==> src/rtl/seq_div_if.sv <==
// Operand/result bundle for the sequential divider.
//   master: drives start, dividend, divisor; observes busy, done and the result.
//   slave : the divider itself.
interface seq_div_if #(
  parameter int unsigned N = 8
);
  logic         start;
  logic [N-1:0] dividend;
  logic [N-1:0] divisor;
  logic         busy;
  logic         done;
  logic [N-1:0] quotient;
  logic [N-1:0] remainder;
  logic         div_by_zero;

  modport master (
    output start, dividend, divisor,
    input  busy, done, quotient, remainder, div_by_zero
  );

  modport slave (
    input  start, dividend, divisor,
    output busy, done, quotient, remainder, div_by_zero
  );
endinterface

==> src/rtl/seq_div.sv <==
// Sequential restoring divider: one quotient bit per clock, N-bit unsigned
// operands, N-bit quotient and remainder with a one-cycle done pulse.
// Ports:
//   clk    rising-edge clock
//   rst_n  synchronous active-low reset
//   bus    seq_div_if.slave: start/dividend/divisor in;
//          busy/done/quotient/remainder/div_by_zero out (all registered)
// Optional feature macro: SEQ_DIV_DBZ_EN -- when defined, a zero divisor
// skips iteration, completes one edge after start and raises div_by_zero.
// When undefined, a zero divisor runs the full N steps and div_by_zero is 0.
module seq_div #(
  parameter int unsigned N = 8
) (
  input logic     clk,
  input logic     rst_n,
  seq_div_if.slave bus
);

  localparam int unsigned CNT_W = $clog2(N);
  localparam logic [CNT_W-1:0] LAST_STEP = CNT_W'(N - 1);

  typedef enum logic [1:0] {
    S_IDLE,
    S_RUN,
    S_DONE
  } state_t;

  state_t           state_q;
  logic [CNT_W-1:0] cnt_q;
  // The partial remainder is always below the divisor, so its top bit is
  // always zero; only the low N bits are stored.
  logic [N-1:0]     r_q;
  logic [N-1:0]     q_q;
  logic [N-1:0]     d_q;

  logic             busy_q;
  logic             done_q;
  logic [N-1:0]     quot_q;
  logic [N-1:0]     rem_q;
`ifdef SEQ_DIV_DBZ_EN
  logic             dbz_q;
`endif

  logic [N:0]       t_c;
  logic             ge_c;
  logic [N-1:0]     r_nxt_c;
  logic [N-1:0]     q_nxt_c;

  // One restoring step: N+1-bit trial subtraction, never wraps.
  always_comb begin
    t_c     = {r_q, q_q[N-1]};
    ge_c    = (t_c >= {1'b0, d_q});
    r_nxt_c = ge_c ? N'(t_c - {1'b0, d_q}) : N'(t_c);
    q_nxt_c = {q_q[N-2:0], ge_c};
  end

  // Control, datapath and registered outputs.
  always_ff @(posedge clk) begin
    if (!rst_n) begin
      state_q <= S_IDLE;
      cnt_q   <= '0;
      r_q     <= '0;
      q_q     <= '0;
      d_q     <= '0;
      busy_q  <= 1'b0;
      done_q  <= 1'b0;
      quot_q  <= '0;
      rem_q   <= '0;
`ifdef SEQ_DIV_DBZ_EN
      dbz_q   <= 1'b0;
`endif
    end else begin
      done_q <= 1'b0;
      case (state_q)
        S_IDLE, S_DONE: begin
          if (bus.start) begin
            r_q   <= '0;
            q_q   <= bus.dividend;
            d_q   <= bus.divisor;
            cnt_q <= '0;
`ifdef SEQ_DIV_DBZ_EN
            if (bus.divisor == '0) begin
              // Same values the plain algorithm would produce, one edge later.
              state_q <= S_DONE;
              busy_q  <= 1'b0;
              done_q  <= 1'b1;
              quot_q  <= '1;
              rem_q   <= bus.dividend;
              dbz_q   <= 1'b1;
            end else
`endif
            begin
              state_q <= S_RUN;
              busy_q  <= 1'b1;
            end
          end else begin
            state_q <= S_IDLE;
          end
        end

        S_RUN: begin
          r_q   <= r_nxt_c;
          q_q   <= q_nxt_c;
          cnt_q <= cnt_q + CNT_W'(1);
          if (cnt_q == LAST_STEP) begin
            state_q <= S_DONE;
            busy_q  <= 1'b0;
            done_q  <= 1'b1;
            quot_q  <= q_nxt_c;
            rem_q   <= r_nxt_c;
`ifdef SEQ_DIV_DBZ_EN
            dbz_q   <= 1'b0;
`endif
          end
        end

        default: begin
          state_q <= S_IDLE;
          busy_q  <= 1'b0;
        end
      endcase
    end
  end

  assign bus.busy      = busy_q;
  assign bus.done      = done_q;
  assign bus.quotient  = quot_q;
  assign bus.remainder = rem_q;
`ifdef SEQ_DIV_DBZ_EN
  assign bus.div_by_zero = dbz_q;
`else
  assign bus.div_by_zero = 1'b0;
`endif

endmodule

==> src/flat_wrapper.sv <==
// flat-port wrapper written by rule: the top's interface ports become plain ports
module seq_div_flat 
#(
  parameter int unsigned N = 8
)
  (clk, rst_n, bus_start, bus_dividend, bus_divisor, bus_busy, bus_done, bus_quotient, bus_remainder, bus_div_by_zero);
  seq_div_if #(.N(N)) bus_i ();
  input logic clk;
  input logic rst_n;
  input wire logic [$bits(bus_i.start)-1:0] bus_start;
  input wire logic [$bits(bus_i.dividend)-1:0] bus_dividend;
  input wire logic [$bits(bus_i.divisor)-1:0] bus_divisor;
  output wire logic [$bits(bus_i.busy)-1:0] bus_busy;
  output wire logic [$bits(bus_i.done)-1:0] bus_done;
  output wire logic [$bits(bus_i.quotient)-1:0] bus_quotient;
  output wire logic [$bits(bus_i.remainder)-1:0] bus_remainder;
  output wire logic [$bits(bus_i.div_by_zero)-1:0] bus_div_by_zero;
  assign bus_i.start = bus_start;
  assign bus_i.dividend = bus_dividend;
  assign bus_i.divisor = bus_divisor;
  assign bus_busy = bus_i.busy;
  assign bus_done = bus_i.done;
  assign bus_quotient = bus_i.quotient;
  assign bus_remainder = bus_i.remainder;
  assign bus_div_by_zero = bus_i.div_by_zero;
  seq_div #(.N(N)) u_core (.clk(clk), .rst_n(rst_n), .bus(bus_i));
endmodule
==> config.mk <==
export PLATFORM = ihp-sg13g2
export DESIGN_NAME = seq_div_flat
export DESIGN_NICKNAME = d
export VERILOG_FILES = /design/src/rtl/seq_div_if.sv /design/src/rtl/seq_div.sv /design/src/flat_wrapper.sv
export SDC_FILE = /design/constraint.sdc
export NUM_CORES = 1
export LEC_CHECK = 0
export BUFFER_PORTS_ARGS = -buffer_cell sg13g2_buf_2
export CORE_MARGIN = 22
export CORE_UTILIZATION = 35
export CTS_CLUSTER_DIAMETER = 30
export DETAILED_ROUTE_END_ITERATION = 12
export GPL_TIMING_DRIVEN = 0
export PLACE_DENSITY = 0.57
export SYNTH_ARGS = -nofsm -noshare
export SYNTH_HDL_FRONTEND = slang
export SYNTH_SLANG_ARGS = --single-unit
export TNS_END_PERCENT = 20
==> constraint.sdc <==
create_clock -name clk -period 3.61 [get_ports clk]
set_clock_uncertainty 0.2 [all_clocks]
set_input_delay 0.722 -clock clk [delete_from_list [all_inputs] [get_ports clk]]
set_output_delay 0.722 -clock clk [all_outputs]
set_load 0.01 [all_outputs]
==> metrics.md, run 1 <==
| Metric | Value |
|---|---|
| CTS tree | built |
| Tapcell Cnt | 0 |
| Via count | 2052 |
| Final setup vio count | 0 |
| Die W | 157 µm |
| Setup CP Type | in -> reg |
| Yosys reg bits | 47 |
| Largest stage delay, worst path | 240 ps |
| DR top layer | Metal4 |
| Mapped Cells | 283 |
| Fmax | 470 MHz |
| Ys Warns | 1 |
| Reg2reg path depth | 8 |
| DR iter-0 viols | 78 |
| Vias in the first global route | 2104 |
| Relative slew slack | 78.5% |
| Syn avg cell area | 15.7 µm² |
| RR Endpoint | u_core.bus.quotient[2] |
| Critical path arrival | 2030 ps |
| Total clock sinks | 47 |
| Hold_sp | u_core.bus.remainder[5] |
| Fraction of layout cells with a size suffix above 1 | 12.4% |
| Worst-Margin Slew | 538 ps |
| Cell Chain, Critical Path | buf_2 > nor2b_1 > buf_1 > buf_1 > buf_1 > buf_1 > buf_1 > buf_1 > nand2_1 > a21oi_1 |
| Gr usage total | 5.08% |
| Total Neg Setup Slack | 0 ps |
| Sequential cell area fraction in the yosys report | 51.7% |
| Final Hold Fails | 0 |
| Status | complete, no violations |
| Worst path slowest cell | buf_1 |
| Min Tclk post-route | 2130 ps |
| Worst-path maximum fanout | 8 |
| Reg-to-reg startpoint | u_core.state_q[0] |
| HP Class | reg -> reg |
| I/O Buffers | 35 |
| Dpl cells | 378 |
| IO Pins | 38 |
| Vias/cell | 5.29 |
| PwrDens | 200 nW/µm² |
| Metal4 layer wire length in the routed design | 59 µm |
| Critical path's most frequent cell | buf_1 |
| Top FF cell, synth | dfrbpq_1 |
| Synth-to-layout area growth | 20.0% |
| Lkg Pwr | 449 nW |
| Remaining DRCs | 0 |
| Post-Layout Cell Count | 388 |
| WHS Path Cells | 2 |
| Diode count | 0 |
| Total Nets Final | 408 |
| Clock slew at reported path FFs | 50 ps |
| Max-fanout violation count | 0 |
| Post-CTS Setup Repair Bufs | 0 |
| Initial core utilization | 36.2% |
| Total global routing overflow | 0 |
| Row count | 29 |
| H-tree depth | 3 |
| Pin count of the biggest net entering global routing | 9 |
| First-pass GRT wire length | 13700 µm |
| Most frequent cells in the layout | dfrbpq_1 (47), tiehi (47), nand2_1 (42) |
| Core Area | 12300 µm² |
| Post-cts hold buffer count | 0 |
| Netlist Area Pre-Place | 4450 µm² |
| Clock latency on the worst-skew pair | 230 ps |
| PostCTS Resize Cnt | 0 |
| CTS Buf Count | 9 |
| Clock buffer depth | 2 |
| Die span in y | 157 µm |
| Routed WL | 8790 µm |
| ANT nets after route | 0 |
| Metal3 WL | 3600 µm |
| Clk root buf | buf_4 |
| Post-synthesis cell type count | 26 |
| Initial antenna violation count | 0 |
| Worst setup EP type | register |
| Dpl hpwl | 7080 µm |
| Max Transition Viols Final | 0 |
| Reg-to-reg setup timing slack | 1800 ps |
| Hold EP | u_core.bus.remainder[5] |
| MaxCap Viol Count | 0 |
| Critical Path Source Type | primary input |
| Maximum VDD drop | 4610 µV |
| Metal2 WL | 5130 µm |
| DR WL/cell | 22.7 µm |
| Crit share post-route | 59.0% |
| First-pass DRT Iterations | 4 |
| RSZ-0062 raised after global routing | no |
| GP Congestion | 0.498 |
| Die area | 24600 µm² |
| CP required | 3510 ps |
-- flip-flops by register name, summed over array words and instances (netlist names) --
register              flops
u_core.bus.quotient       8
u_core.bus.remainder      8
u_core.d_q                8
u_core.q_q                8
u_core.r_q                8
u_core.cnt_q              3
u_core.state_q            2
u_core.bus.busy           1
u_core.bus.done           1
-- power by group --
part	total [mW]	internal (mW)	switching, mW
logic	0.122	0.0523	0.0695
registers	0.741	0.727	0.0133
clock network	0.206	0.0926	0.113
total	1.07	0.872	0.196
-- Yosys cell counts, drive strengths merged, types with 5 or more instances --
cell	n	area [µm²]
nand2b	14	132
o21ai	31	281
dfrbpq	47	2300
buf	14	102
xnor2	7	102
nand2	42	305
inv	11	59.9
nor2b	8	76.2
a21oi	36	332
xor2	6	87.1
nor3	14	127
mux2	7	129
nand3	5	45.4
nor2	25	181
-- critical path: cells and delay by family --
family                 cells  cell delay (ps)
and+or+nand+nor            2              180
AOI/OAI and AO/OA          1               70
buffers and inverters      7             1050
-- per-stage QoR --
step	setup WS, ps	cell area [µm²]	utilization (%)	hold slack [ps]	total power [mW]
global route	1330	5340	43.4	126	1.11
finish	1480	5340	43.4	97.6	1.07
detailed placement	1230	5210	42.3	90.3	0.872
CTS	1460	5340	43.4	103	1.07
global placement	1490	5100	41.5	86.8	0.865
floorplan	1830	4790	-	72.5	0.836
-- cells by family (layout without fill, tap and decap cells) --
kind of cell / after synthesis / in the layout / synth area share [%]
multiplexers: 7 / 7 / 2.89
other: 2 / 48 / 0.326
AO/OA/AOI/OAI: 74 / 74 / 15.8
flip-flops: 47 / 47 / 51.7
AND/OR/NAND/NOR: 115 / 115 / 21.4
buffers and inverters: 25 / 84 / 3.63
XOR/XNOR: 13 / 13 / 4.24
-- layout make-up --
class / count / area [µm²]
Buffer: 14 / 102
Clock buffer: 9 / 131
Clock inverter: 1 / 5.44
Fill cell: 788 / 6970
Inverter: 11 / 59.9
Multi-Input combinational cell: 209 / 1970
Sequential cell: 47 / 2300
Tie cell: 48 / 348
Timing Repair Buffer: 49 / 419
-- worst max path at each step --
stage               endpoint  slack [ps]  depth (start not counted)  startpoint
4_1_cts        u_core.d_q[5]        1460                         10   bus_start
3_5_place_dp   u_core.d_q[5]        1230                         10   bus_start
2_1_floorplan  u_core.d_q[0]        1830                          6   bus_start
5_1_grt        u_core.d_q[1]        1330                         10   bus_start
6_report       u_core.d_q[1]        1480                         10   bus_start
3_3_place_gp   u_core.d_q[1]        1490                          7   bus_start
-- per-layer routing --
layer	global-route usage (%)	vias to the layer above
Metal4	0	0
Metal1	-	1163
Metal2	13.6	871
Metal5	0	-
Metal3	7.47	18
(Power assumes the default switching activity.)
==> run 2, diff against run 1 <==
--- a/config.mk
+++ b/config.mk
@@ -5,6 +5,7 @@
 export SDC_FILE = /design/constraint.sdc
 export NUM_CORES = 1
 export LEC_CHECK = 0
+export ABC_AREA = 1
 export BUFFER_PORTS_ARGS = -buffer_cell sg13g2_buf_2
 export CORE_MARGIN = 22
 export CORE_UTILIZATION = 35
==> constraint.sdc (replaced) <==
create_clock -name clk -period 2.12 [get_ports clk]
set_clock_uncertainty 0.2 [all_clocks]
set_input_delay 0.424 -clock clk [delete_from_list [all_inputs] [get_ports clk]]
set_output_delay 0.424 -clock clk [all_outputs]
set_load 0.01 [all_outputs]
==> metrics.md, run 2 <==
| Metric | Value |
|---|---|
| Final Hold Fails | 0 (unchanged) |
| CP required | 2030 ps (-1480 ps) |
| Die area | 23800 µm² (-3.3%) |
| Worst path slowest cell | buf_1 |
| Ys Warns | 1 (unchanged) |
| Post-synthesis cell type count | 21 (-19%) |
| Reg-to-reg startpoint | u_core.d_q[0] |
| Core Util, Final | 44.2% (+0.85 points) |
| Reg-to-reg setup timing slack | 230 ps (-1570 ps) |
| RSZ-0062 raised after global routing | no |
| Post-CTS Setup Repair Bufs | 0 (unchanged) |
| Initial core utilization | 36.5% (+0.35 points) |
| Critical path arrival | 1800 ps (-230 ps) |
| Largest stage delay, worst path | 210 ps (-30 ps) |
| Sequential cell area | 2300 µm² (unchanged) |
| MaxCap Viol Count | 0 (unchanged) |
| First-pass DRT Iterations | 4 (unchanged) |
| DR WL/cell | 24.1 µm (+6.4%) |
| Max-fanout violation count | 0 (unchanged) |
| Pin count of the biggest net entering global routing | 9 (unchanged) |
| First-pass GRT wire length | 13900 µm (+1.5%) |
| Initial antenna violation count | 0 (unchanged) |
| Max Transition Viols Final | 0 (unchanged) |
| Synth-to-layout area growth | 21.1% |
| Crit share post-route | 89.2% |
| PwrDens | 402 nW/µm² (+100%) |
| Reg2reg path depth | 18 (+10) |
| Count leader, synth | dfrbpq_1 |
| Total clock sinks | 47 (unchanged) |
| Min Tclk post-route | 1890 ps |
| Sequential cell area fraction in the yosys report | 54.2% (+2.5 points) |
| CP startpoint | u_core.d_q[0] |
| H-tree depth | 3 (unchanged) |
| Dpl hpwl | 7090 µm (about the same) |
| Die W | 154 µm (-1.7%) |
| Worst setup EP type | register |
| CTS Buf Count | 9 (unchanged) |
| Lkg Pwr | 419 nW (-6.6%) |
| Post-cts hold buffer count | 0 (unchanged) |
| Final setup vio count | 0 (unchanged) |
| Top cells by area, synth | dfrbpq_1 (54%), a21oi_1 (6.8%), nand2_1 (6.8%) |
| DR iter-0 viols | 80 (+2.6%) |
| Critical Path Source Type | register |
| PostCTS Resize Cnt | 0 (unchanged) |
| Mapped Cells | 271 (-4.2%) |
| Core Area | 11600 µm² (-5.5%) |
| I/O Buffers | 36 (+2.9%) |
| Clock latency on the worst-skew pair | 240 ps (about the same) |
| Multi-input gate area | 1660 µm² (-16%) |
| Fillers | 739 (-6.2%) |
| Fmax | 529 MHz |
| Remaining DRCs | 0 (unchanged) |
| ANT nets after route | 0 (unchanged) |
| RR Endpoint | u_core.r_q[1] |
| Clock slew at reported path FFs | 50 ps (about the same) |
| Maximum VDD drop | 3000 µV (-35%) |
| Fraction of layout cells with a size suffix above 1 | 16.4% (+4.1 points) |
| Setup CP Type | reg -> reg |
| Total Neg Setup Slack | 0 ps (unchanged) |
| Diode count | 0 (unchanged) |
| Setup crit end | u_core.r_q[1] |
| Clk root buf | buf_4 |
| Worst-Margin Slew | 290 ps (-248 ps) |
| Yosys reg bits | 47 (unchanged) |
| Vias/cell | 5.37 (+1.6%) |
| Top FF cell, synth | dfrbpq_1 |
| Total global routing overflow | 0 (unchanged) |
| Die span in y | 154 µm (-1.7%) |
| Total Nets Final | 397 (-2.7%) |
| HP Class | reg -> reg |
| Vias in the first global route | 2187 (+3.9%) |
| Critical path's most frequent cell | nand2_2 |
| Hold WS | 97.6 ps (-0.0359 ps) |
| Cell Chain, Critical Path | inv_2 > nor2_2 > o21ai_1 > nand2_1 > nand2_2 > nand2_2 > nand2_2 > nand2_2 > nand2_2 > nand2_2 > nand3_1 > nand3_1 > nand2_2 > buf_1 > inv_4 > nand2b_2 > nand3_1 > a21oi_1 |
| Worst-path maximum fanout | 8 (unchanged) |
| Routed WL | 9090 µm (+3.3%) |
| Netlist Area Pre-Place | 4250 µm² (-4.6%) |
| IO Pins | 38 (unchanged) |
| Synth area leader | dfrbpq_1 |
| Gr usage total | 5.43% (+0.35 points) |
| Via count | 2025 (-1.3%) |
| Synth top area share | 54.2% (+2.5 points) |
| Status | complete, no violations |
| Top cells by count, synth | dfrbpq_1 (47), nand2_1 (40), a21oi_1 (32), o21ai_1 (32), inv_1 (29) |
| Tapcell Cnt | 0 (unchanged) |
| Clock buffer depth | 2 (unchanged) |
| Row count | 28 (-3.4%) |
| Most frequent cells in the layout | dfrbpq_1 (47), tiehi (47), nand2_1 (40) |
| CTS tree | built |
| Syn avg cell area | 15.7 µm² (-0.38%) |
| GP Congestion | 0.502 (+0.82%) |
| Relative slew slack | 88.4% (+9.9 points) |
[run 2: cell count changes after synthesis, sizes merged, moves of 5 or more]
| cell | delta |
|---|---|
| nor2b | -6 |
| a221oi | +5 |
| nand2b | -9 |
| nand2 | +6 |
| nand3 | +17 |
| nor2 | -9 |
| nor3 | -13 |
| mux2 | -7 |
| inv | +21 |
[run 2: power by group]
group	total [mW]	internal (mW)	switching [mW]
registers	1.33	1.30	0.0312
logic	0.382	0.136	0.246
clock network	0.355	0.158	0.197
[run 2: metal layers]
metal   vias up  share of wire [%]  wire (µm)  global-route usage, %
Metal3       33                 46       4150                   8.75
Metal4        0                2.3        205                      0
Metal5        -                  0          0                      0
Metal2      884                 52       4730                   13.5
Metal1     1108                  -          -                      -
[run 2: worst min path at each step]
stage,start,end,slack [ps],cells after the start
finish,u_core.d_q[1],u_core.d_q[1],100,2
global route,u_core.d_q[1],u_core.d_q[1],120,2
CTS,u_core.d_q[1],u_core.d_q[1],100,2
detailed placement,u_core.d_q[1],u_core.d_q[1],90,2
global placement,u_core.d_q[1],u_core.d_q[1],80,2
floorplan,u_core.d_q[1],u_core.d_q[1],70,2
[run 2: cells by family after synthesis]
family,after synthesis,share of synthesized area [%]
flops,47,54.2
buf+inv,44,6.36
compound gates,74,16.9
xor+xnor,10,3.42
simple gates,94,18.8
other cells,2,0.342
[run 2: layout make-up]
cell class	instances	area share (%)
flip-flops and latches	47	44.7
multi-input cells	178	32.3
clock buffers	9	2.54
plain buffers	12	1.69
inverters	32	3.56
tie cells	48	6.77
repair buffers	50	8.32
clock inverters	1	0.106
[run 2: critical path, delay by kind of cell, from the launching register on]
family / cells / cell delay (ps)
compound gates: 2 / 220
flops: 1 / 200
buf+inv: 3 / 360
simple gates: 13 / 780
[run 2: through the flow]
stage / total power, mW / cell area [µm²] / worst slack, ps / cells
CTS: 2.09 / 5150 / 198 / 377
detailed placement: 1.73 / 5010 / 173 / 367
floorplan: 1.60 / 4580 / 594 / 317
finish: 2.07 / 5150 / 228 / 377
global placement: 1.71 / 4910 / 235 / 353
global route: 2.17 / 5150 / 42.9 / 377
